<file path="src/rtl/ram_arb_pkg.sv">
// Shared types for the RAM arbiter: FSM state encoding and master indices.
package ram_arb_pkg;

    typedef enum logic {
        S_INIT = 1'b0,
        S_ARB  = 1'b1
    } state_t;

    localparam logic M0 = 1'b0;
    localparam logic M1 = 1'b1;

endpackage

</file>
<file path="src/rtl/ram_arbiter_if.sv">
// Bus bundle between the two masters, the arbiter and the shared RAM.
interface ram_arbiter_if #(
    parameter int ADDR_W = 8,
    parameter int DATA_W = 8
) ();
    logic              m0_req,   m1_req;
    logic              m0_we,    m1_we;
    logic [ADDR_W-1:0] m0_addr,  m1_addr;
    logic [DATA_W-1:0] m0_wdata, m1_wdata;
    logic              m0_gnt,   m1_gnt;
    logic              m0_rvalid, m1_rvalid;
    logic [DATA_W-1:0] m0_rdata, m1_rdata;

    logic              ram_we;
    logic [ADDR_W-1:0] ram_waddr;
    logic [DATA_W-1:0] ram_wdata;
    logic              ram_re;
    logic [ADDR_W-1:0] ram_raddr;
    logic [DATA_W-1:0] ram_rdata;

    // Arbiter side
    modport slave (
        input  m0_req, m0_we, m0_addr, m0_wdata,
        input  m1_req, m1_we, m1_addr, m1_wdata,
        input  ram_rdata,
        output m0_gnt, m0_rvalid, m0_rdata,
        output m1_gnt, m1_rvalid, m1_rdata,
        output ram_we, ram_waddr, ram_wdata, ram_re, ram_raddr
    );

    // Requester and RAM side
    modport master (
        output m0_req, m0_we, m0_addr, m0_wdata,
        output m1_req, m1_we, m1_addr, m1_wdata,
        output ram_rdata,
        input  m0_gnt, m0_rvalid, m0_rdata,
        input  m1_gnt, m1_rvalid, m1_rdata,
        input  ram_we, ram_waddr, ram_wdata, ram_re, ram_raddr
    );
endinterface

</file>
<file path="src/rtl/ram_arbiter_rr_arb2.sv">
// Two-way pick: current owner keeps the bus while its burst allowance lasts,
// otherwise a lone requester wins and a tie goes to the master not served last.
module rr_arb2
    import ram_arb_pkg::*;
(
    input  logic req0,
    input  logic req1,
    input  logic last,
    input  logic owner_vld,
    input  logic owner,
    input  logic burst_ok,
    output logic gnt0,
    output logic gnt1
);

    logic owner_req;

    assign owner_req = (owner == M0) ? req0 : req1;

    always_comb begin
        gnt0 = 1'b0;
        gnt1 = 1'b0;
        if (owner_vld && burst_ok && owner_req) begin
            if (owner == M0) gnt0 = 1'b1;
            else             gnt1 = 1'b1;
        end else if (req0 && !req1) begin
            gnt0 = 1'b1;
        end else if (req1 && !req0) begin
            gnt1 = 1'b1;
        end else if (req0 && req1) begin
            if (last == M0) gnt1 = 1'b1;
            else            gnt0 = 1'b1;
        end
    end

endmodule

</file>
<file path="src/rtl/ram_arbiter.sv">
// Shares one dual-port RAM between a CPU (m0) and a loader (m1), one beat per
// cycle with bounded bursts, and sequences a zero-fill sweep of the whole RAM.
module ram_arbiter
    import ram_arb_pkg::*;
#(
    parameter int ADDR_W        = 8,
    parameter int DATA_W        = 8,
    parameter int MAX_BURST     = 4,
    parameter bit INIT_ON_RESET = 1'b1
) (
    input  logic          clk,
    input  logic          rst,
    input  logic          init_start,
    output logic          init_busy,
    ram_arbiter_if.slave  bus
);

    localparam int BW = $clog2(MAX_BURST + 1);
    localparam logic [BW-1:0] MAX_B = BW'(MAX_BURST);

    state_t            state_q, state_d;
    logic [ADDR_W-1:0] sweep_addr;
    logic              owner_vld, owner, last;
    logic [BW-1:0]     beat_cnt;
    logic              rvalid0, rvalid1;
    logic              arb_en, gnt0, gnt1, any_gnt, winner;

    assign arb_en  = !rst && (state_q == S_ARB);
    assign any_gnt = gnt0 | gnt1;
    assign winner  = gnt1 ? M1 : M0;

    rr_arb2 u_pick (
        .req0      (bus.m0_req & arb_en),
        .req1      (bus.m1_req & arb_en),
        .last      (last),
        .owner_vld (owner_vld),
        .owner     (owner),
        .burst_ok  (beat_cnt < MAX_B),
        .gnt0      (gnt0),
        .gnt1      (gnt1)
    );

    always_comb begin
        state_d       = state_q;
        bus.ram_we    = 1'b0;
        bus.ram_waddr = '0;
        bus.ram_wdata = '0;
        bus.ram_re    = 1'b0;
        bus.ram_raddr = '0;
        if (!rst) begin
            case (state_q)
                S_INIT: begin
                    bus.ram_we    = 1'b1;
                    bus.ram_waddr = sweep_addr;
                    if (&sweep_addr) state_d = S_ARB;
                end
                S_ARB: begin
                    if (gnt0) begin
                        bus.ram_we    = bus.m0_we;
                        bus.ram_re    = !bus.m0_we;
                        bus.ram_waddr = bus.m0_addr;
                        bus.ram_raddr = bus.m0_addr;
                        bus.ram_wdata = bus.m0_wdata;
                    end else if (gnt1) begin
                        bus.ram_we    = bus.m1_we;
                        bus.ram_re    = !bus.m1_we;
                        bus.ram_waddr = bus.m1_addr;
                        bus.ram_raddr = bus.m1_addr;
                        bus.ram_wdata = bus.m1_wdata;
                    end
                    if (init_start) state_d = S_INIT;
                end
                default: state_d = S_ARB;
            endcase
        end
    end

    always_ff @(posedge clk) begin
        if (rst) begin
            state_q    <= INIT_ON_RESET ? S_INIT : S_ARB;
            sweep_addr <= '0;
            owner_vld  <= 1'b0;
            owner      <= M0;
            beat_cnt   <= '0;
            last       <= M1;
            rvalid0    <= 1'b0;
            rvalid1    <= 1'b0;
        end else begin
            state_q <= state_d;
            rvalid0 <= gnt0 & ~bus.m0_we;
            rvalid1 <= gnt1 & ~bus.m1_we;
            if (state_q == S_INIT) begin
                sweep_addr <= sweep_addr + ADDR_W'(1);
                owner_vld  <= 1'b0;
                beat_cnt   <= '0;
            end else if (init_start) begin
                // The grant of this cycle is still served; burst history restarts after the sweep.
                owner_vld <= 1'b0;
                beat_cnt  <= '0;
                if (any_gnt) begin
                    last  <= winner;
                    owner <= winner;
                end
            end else if (any_gnt) begin
                last      <= winner;
                owner     <= winner;
                owner_vld <= 1'b1;
                if (owner_vld && winner == owner)
                    beat_cnt <= (beat_cnt == MAX_B) ? MAX_B : beat_cnt + BW'(1);
                else
                    beat_cnt <= BW'(1);
            end else begin
                owner_vld <= 1'b0;
                beat_cnt  <= '0;
            end
        end
    end

    assign init_busy     = (state_q == S_INIT);
    assign bus.m0_gnt    = gnt0;
    assign bus.m1_gnt    = gnt1;
    assign bus.m0_rvalid = rvalid0;
    assign bus.m1_rvalid = rvalid1;
    assign bus.m0_rdata  = bus.ram_rdata;
    assign bus.m1_rdata  = bus.ram_rdata;

endmodule

</file>
<file path="src/flat_wrapper.sv">
// flat-port wrapper written by rule: the top's interface ports become plain ports
module ram_arbiter_flat import ram_arb_pkg::*;
#(
    parameter int ADDR_W        = 8,
    parameter int DATA_W        = 8,
    parameter int MAX_BURST     = 4,
    parameter bit INIT_ON_RESET = 1'b1
)
  (clk, rst, init_start, init_busy, bus_m0_req, bus_m0_we, bus_m0_addr, bus_m0_wdata, bus_m1_req, bus_m1_we, bus_m1_addr, bus_m1_wdata, bus_ram_rdata, bus_m0_gnt, bus_m0_rvalid, bus_m0_rdata, bus_m1_gnt, bus_m1_rvalid, bus_m1_rdata, bus_ram_we, bus_ram_waddr, bus_ram_wdata, bus_ram_re, bus_ram_raddr);
  ram_arbiter_if #(.ADDR_W(ADDR_W), .DATA_W(DATA_W)) bus_i ();
  input  logic clk;
  input  logic rst;
  input  logic init_start;
  output logic init_busy;
  input wire logic [$bits(bus_i.m0_req)-1:0] bus_m0_req;
  input wire logic [$bits(bus_i.m0_we)-1:0] bus_m0_we;
  input wire logic [$bits(bus_i.m0_addr)-1:0] bus_m0_addr;
  input wire logic [$bits(bus_i.m0_wdata)-1:0] bus_m0_wdata;
  input wire logic [$bits(bus_i.m1_req)-1:0] bus_m1_req;
  input wire logic [$bits(bus_i.m1_we)-1:0] bus_m1_we;
  input wire logic [$bits(bus_i.m1_addr)-1:0] bus_m1_addr;
  input wire logic [$bits(bus_i.m1_wdata)-1:0] bus_m1_wdata;
  input wire logic [$bits(bus_i.ram_rdata)-1:0] bus_ram_rdata;
  output wire logic [$bits(bus_i.m0_gnt)-1:0] bus_m0_gnt;
  output wire logic [$bits(bus_i.m0_rvalid)-1:0] bus_m0_rvalid;
  output wire logic [$bits(bus_i.m0_rdata)-1:0] bus_m0_rdata;
  output wire logic [$bits(bus_i.m1_gnt)-1:0] bus_m1_gnt;
  output wire logic [$bits(bus_i.m1_rvalid)-1:0] bus_m1_rvalid;
  output wire logic [$bits(bus_i.m1_rdata)-1:0] bus_m1_rdata;
  output wire logic [$bits(bus_i.ram_we)-1:0] bus_ram_we;
  output wire logic [$bits(bus_i.ram_waddr)-1:0] bus_ram_waddr;
  output wire logic [$bits(bus_i.ram_wdata)-1:0] bus_ram_wdata;
  output wire logic [$bits(bus_i.ram_re)-1:0] bus_ram_re;
  output wire logic [$bits(bus_i.ram_raddr)-1:0] bus_ram_raddr;
  assign bus_i.m0_req = bus_m0_req;
  assign bus_i.m0_we = bus_m0_we;
  assign bus_i.m0_addr = bus_m0_addr;
  assign bus_i.m0_wdata = bus_m0_wdata;
  assign bus_i.m1_req = bus_m1_req;
  assign bus_i.m1_we = bus_m1_we;
  assign bus_i.m1_addr = bus_m1_addr;
  assign bus_i.m1_wdata = bus_m1_wdata;
  assign bus_i.ram_rdata = bus_ram_rdata;
  assign bus_m0_gnt = bus_i.m0_gnt;
  assign bus_m0_rvalid = bus_i.m0_rvalid;
  assign bus_m0_rdata = bus_i.m0_rdata;
  assign bus_m1_gnt = bus_i.m1_gnt;
  assign bus_m1_rvalid = bus_i.m1_rvalid;
  assign bus_m1_rdata = bus_i.m1_rdata;
  assign bus_ram_we = bus_i.ram_we;
  assign bus_ram_waddr = bus_i.ram_waddr;
  assign bus_ram_wdata = bus_i.ram_wdata;
  assign bus_ram_re = bus_i.ram_re;
  assign bus_ram_raddr = bus_i.ram_raddr;
  ram_arbiter #(.ADDR_W(ADDR_W), .DATA_W(DATA_W), .MAX_BURST(MAX_BURST), .INIT_ON_RESET(INIT_ON_RESET)) u_core (.clk(clk), .rst(rst), .init_start(init_start), .init_busy(init_busy), .bus(bus_i));
endmodule
</file>
<file path="config.mk">
export PLATFORM = ihp-sg13g2
export DESIGN_NAME = ram_arbiter_flat
export DESIGN_NICKNAME = d
export VERILOG_FILES = /design/src/rtl/ram_arb_pkg.sv /design/src/rtl/ram_arbiter_if.sv /design/src/rtl/ram_arbiter_rr_arb2.sv /design/src/rtl/ram_arbiter.sv /design/src/flat_wrapper.sv
export SDC_FILE = /design/constraint.sdc
export NUM_CORES = 1
export LEC_CHECK = 0
export BUFFER_PORTS_ARGS = -buffer_cell sg13g2_buf_2
export CORE_MARGIN = 22
export CORE_UTILIZATION = 30
export CTS_CLUSTER_SIZE = 5
export DETAILED_ROUTE_END_ITERATION = 8
export GPL_ROUTABILITY_DRIVEN = 0
export PLACE_DENSITY_LB_ADDON = 0.2
export SYNTH_ARGS = -nofsm -noshare
export SYNTH_HDL_FRONTEND = slang
export SYNTH_SLANG_ARGS = --single-unit
export TNS_END_PERCENT = 20
</file>
<file path="constraint.sdc">
create_clock -name clk -period 1.5 [get_ports clk]
set_input_delay 0.15 -clock clk [delete_from_list [all_inputs] [get_ports clk]]
set_output_delay 0.15 -clock clk [all_outputs]
set_load 0.03 [all_outputs]
</file>
==> results.txt, run 1 <==
- On the worst path, the slowest cell contributes a delay of 200 ps.
* Placed cell count: 249
* Syn Std Cell Area: 2500 sq um
- In this run the core area contains 23 standard-cell rows.
- Across the VDD grid, the largest voltage drop is 4600 uV.
- Max Cap Violations: 0
- CTS Buf Count: 5
- Number of detailed-routing iterations run before antenna repair: 4
* Ports placed on the boundary: 94
- Critical-path top delay cell: sg13g2_dfrbpq_1
- Fmax: 709 MHz
- Antenna violations before repair: 0
- For this design, the CTS-stage hold fixing added 0 buffers.
- Detailed placement ended at an HPWL of 5.46 mm.
* DP Worst Slack: 199 ps
* Post-detailed-route wirelength per cell: 25.2 microns
* Pins over their slew limit: 0
- Relative to the synthesized area, the layout overhead comes to 31.3%.
- STA classifies the critical path startpoint as a flop.
* Final min period: 1410 ps
* Number of clock sinks: 17
* Worst Path Class, Setup: flop to primary output
- Cell accounting for the most synthesized area: sg13g2_dfrbpq_1
- The floorplan step set the die width to 135 microns.
- Input and output buffers added on the ports amount to 69.
* Most frequent CP cell: sg13g2_mux2_1
* Net count of the finished layout: 305
- The total overflow left after global routing is 0.
- RSZ-0062 raised after global routing: yes
* Mean area per synthesized cell: 14.4 sq um
- Final Hold Fails: 0
* Number of filler instances in the final layout: 520
- In this run the number of H-tree levels came out at 2.
- Via count of the first global-routing pass: 1449
- Measured against its own limit, the worst slew margin works out to 0.891.
* Per-cell via count in the routed design: 5.34
- After detailed routing, the total wire length is 6.53 mm.
- The repair_antennas step left the layout with diodes totalling 0.
* Fraction of the yosys area taken by sequential cells: 0.333
* Gr usage total: 0.0485
* Die height: 135 microns
- Cell chosen for the clock root: sg13g2_buf_4
- The synthesized design contains 17 register bits.
- Traced cell by cell, the critical path runs through nor2b_2 > mux2_1 > nand2b_2 > buf_4 > buf_8 > mux2_1 > buf_2.
- STA puts the critical path data required time at 1350 ps.
- Hold Crit Class: input pin to flop
- Largest net degree at the start of global routing: 9
- Setup violations remaining at the end of the flow were counted as 0.
* Power share of the combinational group: 0.090
* Number of max-fanout violations in the final report: 0
- Switching power of the nets: 0.163 mW
* Cell Int Power: 0.785 mW
- The finished layout holds 259 standard cells, fillers aside.
- For this configuration, the core starts out at a cell density of 0.315.
- PD cells: 289 nW/um^2
- Dominant delay contributor by cell family on the critical path: multiplexers
- Of the total power, the share spent switching nets is 0.172.
* Clock latency at the later pin of the worst-skew pair: 190 ps
- The die covers 18300 sq um.
* Netlist cell types: 31
- TritonCTS built the clock tree.
* Biggest area contributors in the synthesized netlist: sg13g2_dfrbpq_1 33%, sg13g2_mux2_1 15%, sg13g2_and2_1 6.5%
- Synthesis produced a netlist whose cell count is 174.
- In the final timing run, aggregate negative setup slack is 0 ps.
- Of the cells placed in the final design, the portion with a size suffix greater than 1 is 0.324.
- Worst Path Max Fanout: 8
- Data arrives at the worst endpoint at 1260 ps.
- Most instantiated flip-flop cell in the synthesis netlist: sg13g2_dfrbpq_1
* Core Footprint: 7930 sq um
* Post-detailed-route count of antenna-violating nets: 0
- The flow inserted 0 tap cells.
* Portion of total power attributed to the clock network: 0.256
- Clock transition at the register clock pins on the worst setup and hold paths after CTS: 40 ps
- Maximum count of clock buffers along a single path: 2
- The number of buffers and inverters on the critical path is 3.
- Transition time at the pin with the least slew margin: 273 ps
* Minimum setup slack in the final design: 89.7 ps
- For this run, the number of Yosys warnings is 1.
* Flop pwr share: 0.654
- The share of synthesized area in the top cell type comes to 0.333.
- The first global-routing pass estimated 9.46 mm of wire.
* Post-route DRC: 0
- Total via count in the routed design: 1383
- Type of element capturing the critical path: primary output
- Of the available clock period, the critical path in the final layout requires 0.940.
- Skew final: 4.73 ps
- Summed over all cells, the static leakage comes to 305 nW.
* DRC violation total after the first TritonRoute iteration: 67
* Status: finished, final reports clean
==> metrics by stage <==
stage / hold slack, ps / instance area, sq um / utilization / power, mW
after global routing: 94.5 / 3280 / 0.414 / 0.984
after floorplan: 206 / 2620 / - / 0.692
final: 105 / 3280 / 0.414 / 0.949
after global placement: 296 / 3140 / 0.396 / 0.710
after CTS: 97.9 / 3240 / 0.408 / 0.957
after detailed placement: 294 / 3140 / 0.396 / 0.711
==> cells in the mapped netlist (all sizes together), types with 2 or more instances <==
| cell | instances |
|---|---|
| buf | 25 |
| mux2 | 20 |
| nor2 | 20 |
| and2 | 18 |
| dfrbpq | 17 |
| inv | 9 |
| a221oi | 8 |
| a22oi | 7 |
| a21oi | 6 |
| nand3 | 6 |
| nand2 | 5 |
| xnor2 | 5 |
| nand2b | 4 |
| nor2b | 4 |
| nor3 | 3 |
| xor2 | 3 |
| a21o | 2 |
| and4 | 2 |
| nand3b | 2 |
| nand4 | 2 |
| o21ai | 2 |
==> path summary, 6_finish.rpt <==
path                                           to  slack (ps)                               from  depth (start not counted)
setup / recovery                 bus_ram_wdata[5]          90        u_core.owner_vld$_SDFF_PP0_                          7
hold reg to reg     u_core.beat_cnt[1]$_SDFF_PP0_         310        u_core.owner_vld$_SDFF_PP0_                          1
setup reg to reg        u_core.state_q$_SDFF_PP0_         430  u_core.sweep_addr[1]$_SDFFE_PP0N_                          4
hold / removal    u_core.bus.m1_rvalid$_SDFF_PP0_         100                          bus_m1_we                          2
==> power groups by stage <==
| stage | clock [mW] | sequential (mW) | combinational, mW |
|---|---|---|---|
| 2_1_floorplan | 0 | 0.626 | 0.0659 |
| 3_3_place_gp | 0 | 0.627 | 0.0833 |
| 3_5_place_dp | 0 | 0.627 | 0.0834 |
| 4_1_cts | 0.254 | 0.620 | 0.0839 |
| 5_1_grt | 0.271 | 0.620 | 0.0930 |
| 6_report | 0.243 | 0.620 | 0.0855 |
==> cell families after synthesis <==
| group | share of synthesized area |
|---|---|
| other cells | 0.00290 |
| flops | 0.333 |
| compound gates | 0.116 |
| mux | 0.145 |
| xor+xnor | 0.0464 |
| simple gates | 0.248 |
| buf+inv | 0.108 |
==> final cells by class <==
cell class | count | area [sq um] | share of cell area
repair buffers | 86 | 795 | 0.242
clock inverters | 3 | 16.3 | 0.00497
multi-input cells | 122 | 1400 | 0.425
tie cells | 17 | 123 | 0.0376
clock buffers | 5 | 72.6 | 0.0221
flip-flops and latches | 17 | 833 | 0.254
inverters | 9 | 49.0 | 0.0149
==> registers in the layout, indices dropped and copies added (netlist names) <==
signal,flops
u_core.last,1
u_core.bus.m0_rvalid,1
u_core.state_q,1
u_core.bus.m1_rvalid,1
u_core.owner,1
u_core.owner_vld,1
u_core.sweep_addr,8
u_core.beat_cnt,3
==> cells in the final DEF (no fill, tap or decap), types with 3 or more instances in the layout <==
cell	instances
sg13g2_dfrbpq_1	17
sg13g2_mux2_1	20
sg13g2_nand2_1	5
sg13g2_nor2b_1	3
sg13g2_a22oi_1	7
sg13g2_inv_1	12
sg13g2_xor2_1	3
sg13g2_buf_4	6
sg13g2_a21oi_1	6
sg13g2_and2_1	18
sg13g2_nor3_1	3
sg13g2_a221oi_1	8
sg13g2_nand3_1	6
sg13g2_nor2_1	19
sg13g2_tiehi	17
sg13g2_buf_2	72
sg13g2_buf_1	11
sg13g2_xnor2_1	5
==> layer usage <==
metal	up-vias	routed length [microns]	track usage	part of all wire
Metal1	751	-	-	-
Metal2	614	3560	0.121	0.54
Metal3	18	2880	0.0782	0.44
Metal4	0	90	0	0.014
Metal5	-	0	0	0
==> what timing repair did <==
action                                  CTS  global route
resized for setup                         1             7
endpoints found under the setup margin    8            19
setup buffers                             0             2
pin swaps                                 0             1
hold endpoints to repair                  0             0
Power figures use the tool's default switching activity.
==> inputs of run 2 (changes only) <==
- ABC_AREA: not set -> 1
- CORE_MARGIN: 22 -> 24
==> results.txt, run 2 <==
- Counting flops per register, the top entry is u_core.sweep_addr.
* Fraction of the yosys area taken by sequential cells: 0.362
- The layer flagged by global routing as most heavily used is Metal2.
* Wire length of the first global-routing pass: 9.16 mm
- For this floorplan the total number of well-tap instances is 0.
- After layout, the minimum clock period comes to 1500 ps.
- Across all register-to-register paths, the minimum setup slack is 220 ps.
* Post-Syn Instances: 191
- Post-route DRC: 0
* PD cells: 290 nW/um^2
- Footprint of the multi-input gates: 1180 sq um
* Total of warnings raised by yosys: 1
- Once placement completed, the tool counted placed cells totaling 265.
* CTS Buf Count: 5
* Post-layout power: 0.941 mW
- Critical Path Start: u_core.state_q$_SDFF_PP0_
- Of the available clock period, the critical path in the final layout requires 1.00.
* Routed wl Metal3: 2.76 mm
* GR Layer Usage Metal4: 0
* Clock transition at the register clock pins on the worst setup and hold paths after CTS: 40 ps
- Summing all flip-flop and latch instances after layout gives 835 sq um.
* Gr usage total: 0.0478
- The count of pins over their slew limit came to 0.
- Startpoint types: flop
* Minimum setup slack in the final design: -1.14 ps
* Per-cell via count in the routed design: 4.74
* End point of the most critical hold path: u_core.bus.m0_rvalid$_SDFF_PP0_
- Post-detailed-route wirelength per cell: 22.8 microns
- The number of antenna violations at the first check in global routing was 0.
- Die footprint: 18400 sq um
* Fmax: 666 MHz
- Peak ir drop on the vdd network: 2860 uV
* Most common library cells after synthesis: 36 x sg13g2_nand2_1, 21 x sg13g2_inv_1, 20 x sg13g2_nor2b_1, 18 x sg13g2_buf_1, 17 x sg13g2_dfrbpq_1
- Maximum count of clock buffers along a single path: 2
- In the post-synthesis netlist, the cell with the most instances is sg13g2_nand2_1.
- In this run the count of I/O pins placed on the die edge is 94.
- Most common cell after layout, fill and taps aside: sg13g2_buf_2
- Post-detailed-routing wire length: 6.51 mm
- The die is 136 microns tall.
- Setup repair after global routing could not meet its margin everywhere.
- At the placement stage, the worst setup path has a slack of 105 ps.
- The initial utilization of the core area, before any placement, comes to 0.316.
- Row generation in the floorplan step produced 22 rows.
- The repair_antennas step left the layout with diodes totalling 0.
- Length of routed Metal4 wiring: 70 microns
* Failing checks: setup timing
- Number of filler instances in the final layout: 483
- After the first detailed-routing iteration, the DRC count stood at 65.
- Of the cells placed in the final design, the portion with a size suffix greater than 1 is 0.368.
* Skew final: 6.12 ps
- Fraction of post-synthesis cell area in the top cell type by area: 0.362
- In the final timing run, aggregate negative setup slack is -1.14 ps.
- Worst Path Max Fanout: 6
- Hold Crit Class: input pin to flop
* Largest net degree at the start of global routing: 9
- Setup violations remaining at the end of the flow were counted as 1.
* Number of register bits inferred by synthesis: 17
* Post-DP Area: 2940 sq um
- The die is 136 microns wide.
* Cell accounting for the most synthesized area: sg13g2_dfrbpq_1
* Routed length on Metal2: 3.68 mm
* Type of element capturing the critical path: primary output
* Number of max-fanout violations in the final report: 0
- Lkg Pwr: 264 nW
* Worst Path Class, Setup: flop to primary output
- The finished layout holds 285 standard cells, fillers aside.
- Mean area per synthesized cell: 12.0 sq um
- The clock drives 17 sinks.
- By area the synthesized netlist is led by sg13g2_dfrbpq_1 36%, sg13g2_nand2_1 11%, sg13g2_nor2b_1 7.9%.
* Metal3 Usage GRT: 0.0760
* Clock latency at the later pin of the worst-skew pair: 190 ps
- Global routing usage on Metal2: 0.120
- The count of buffers added on input and output ports is 69.
- TritonCTS built the clock tree.
* Max Cap Violations: 0
* Registers with the most flip-flops: u_core.sweep_addr (8), u_core.beat_cnt (3)
- Headroom to the max-slew limit came out at 0.927.
- Remaining global-route overflow: 0
* Syn Std Cell Area: 2300 sq um
- The startpoint identified for the worst hold timing path is bus_m0_we.
* Netlist cell types: 22
- STA puts the critical path data required time at 1350 ps.
- Reg-to-reg endpoint: u_core.state_q$_SDFF_PP0_
* Total via count in the routed design: 1350
* Core Footprint: 7260 sq um
- Launching point of the worst reg2reg path: u_core.state_q$_SDFF_PP0_
* Transition time at the pin with the least slew margin: 183 ps
- At the end of the flow, the number of nets in the layout was 331.
- Reg2reg path depth: 12
- Arrival time at the worst endpoint: 1350 ps
- The run finished, with violations left.
- Counting instances, the worst hold path has a depth of 2.
- Leaving out fill and tap cells, the most frequent cells in the layout are 63 x sg13g2_buf_2, 30 x sg13g2_nand2_1, 23 x sg13g2_inv_1.
* Number of detailed-routing iterations run before antenna repair: 4
- The finished cells cover 3250 sq um.
- Relative to the synthesized area, the layout overhead comes to 41.4%.
* Most instantiated flip-flop cell in the synthesis netlist: sg13g2_dfrbpq_1
* DP HPWL: 5.38 mm
* Post-detailed-route count of antenna-violating nets: 0
- Max FFs per register: 8
- The total count of hold-check failures in the final report was 0.
* Via count of the first global-routing pass: 1302
- H-tree Lvls: 2
- Clock tree synthesis selected as its root buffer the cell sg13g2_buf_4.
==> run 2: changes by cell type after synthesis, sizes merged, moves of 5 or more <==
cell,delta
a22oi,-7
a221oi,-8
nor2b,+17
mux2,-20
o21ai,+6
nand2,+43
inv,+13
nand4,+7
and2,-18
nor3,+5
nor2,-5
==> run 2: metal layers <==
| metal | vias to the layer above | part of all wire |
|---|---|---|
| Metal5 | - | 0 |
| Metal4 | 0 | 0.011 |
| Metal3 | 20 | 0.42 |
| Metal2 | 551 | 0.57 |
| Metal1 | 779 | - |
==> run 2: cell families after synthesis <==
family / count (synthesis) / share of synthesized area
compound gates: 16 / 0.0655
xor+xnor: 1 / 0.00631
flops: 17 / 0.362
buf+inv: 43 / 0.136
other cells: 1 / 0.00316
simple gates: 113 / 0.427
==> run 2: worst max-delay path by stage <==
stage / end / cells after the start
final: bus_ram_waddr[2] / 11
after CTS: bus_ram_waddr[6] / 10
after global placement: bus_ram_waddr[6] / 12
after global routing: bus_ram_waddr[2] / 11
after detailed placement: bus_ram_waddr[6] / 12
after floorplan: bus_ram_we / 11
==> run 2: layout make-up <==
type / instances / area share
Tie cell: 17 / 0.0380
Clock inverter: 3 / 0.00503
Clock buffer: 5 / 0.0223
Inverter: 22 / 0.0391
Timing Repair Buffer: 91 / 0.276
Multi-Input combinational cell: 130 / 0.362
Sequential cell: 17 / 0.257
==> run 2: timing repair <==
action	4_1_cts	5_1_grt
pin swaps	2	4
resized for setup	3	23
setup buffers	2	10
setup endpoints to repair	15	19
cloned	0	0
hold buffers	0	0
==> run 2: critical path, cell delays in order (launching register included) <==
cell	delay [ps]
sg13g2_dfrbpq_2	210
sg13g2_nand3_1	140
sg13g2_nand2_1	70
sg13g2_nand3_1	130
sg13g2_nand2_2	80
sg13g2_nand2_2	100
sg13g2_buf_8	110
sg13g2_nand2_1	40
sg13g2_nand2_2	60
sg13g2_nor2b_1	60
sg13g2_nor2b_1	40
sg13g2_buf_2	110
==> run 2: through the flow <==
| step | hold slack [ps] | utilization |
|---|---|---|
| after floorplan | 213 | - |
| after global placement | 284 | 0.404 |
| after detailed placement | 285 | 0.404 |
| after CTS | 78.2 | 0.422 |
| after global routing | 74.6 | 0.447 |
| final | 82.5 | 0.447 |
==> run 2: where the power goes <==
group          switching (mW)  internal, mW
Sequential            0.00266         0.614
Combinational          0.0351        0.0408
Clock                   0.119         0.128
Total                   0.157         0.784
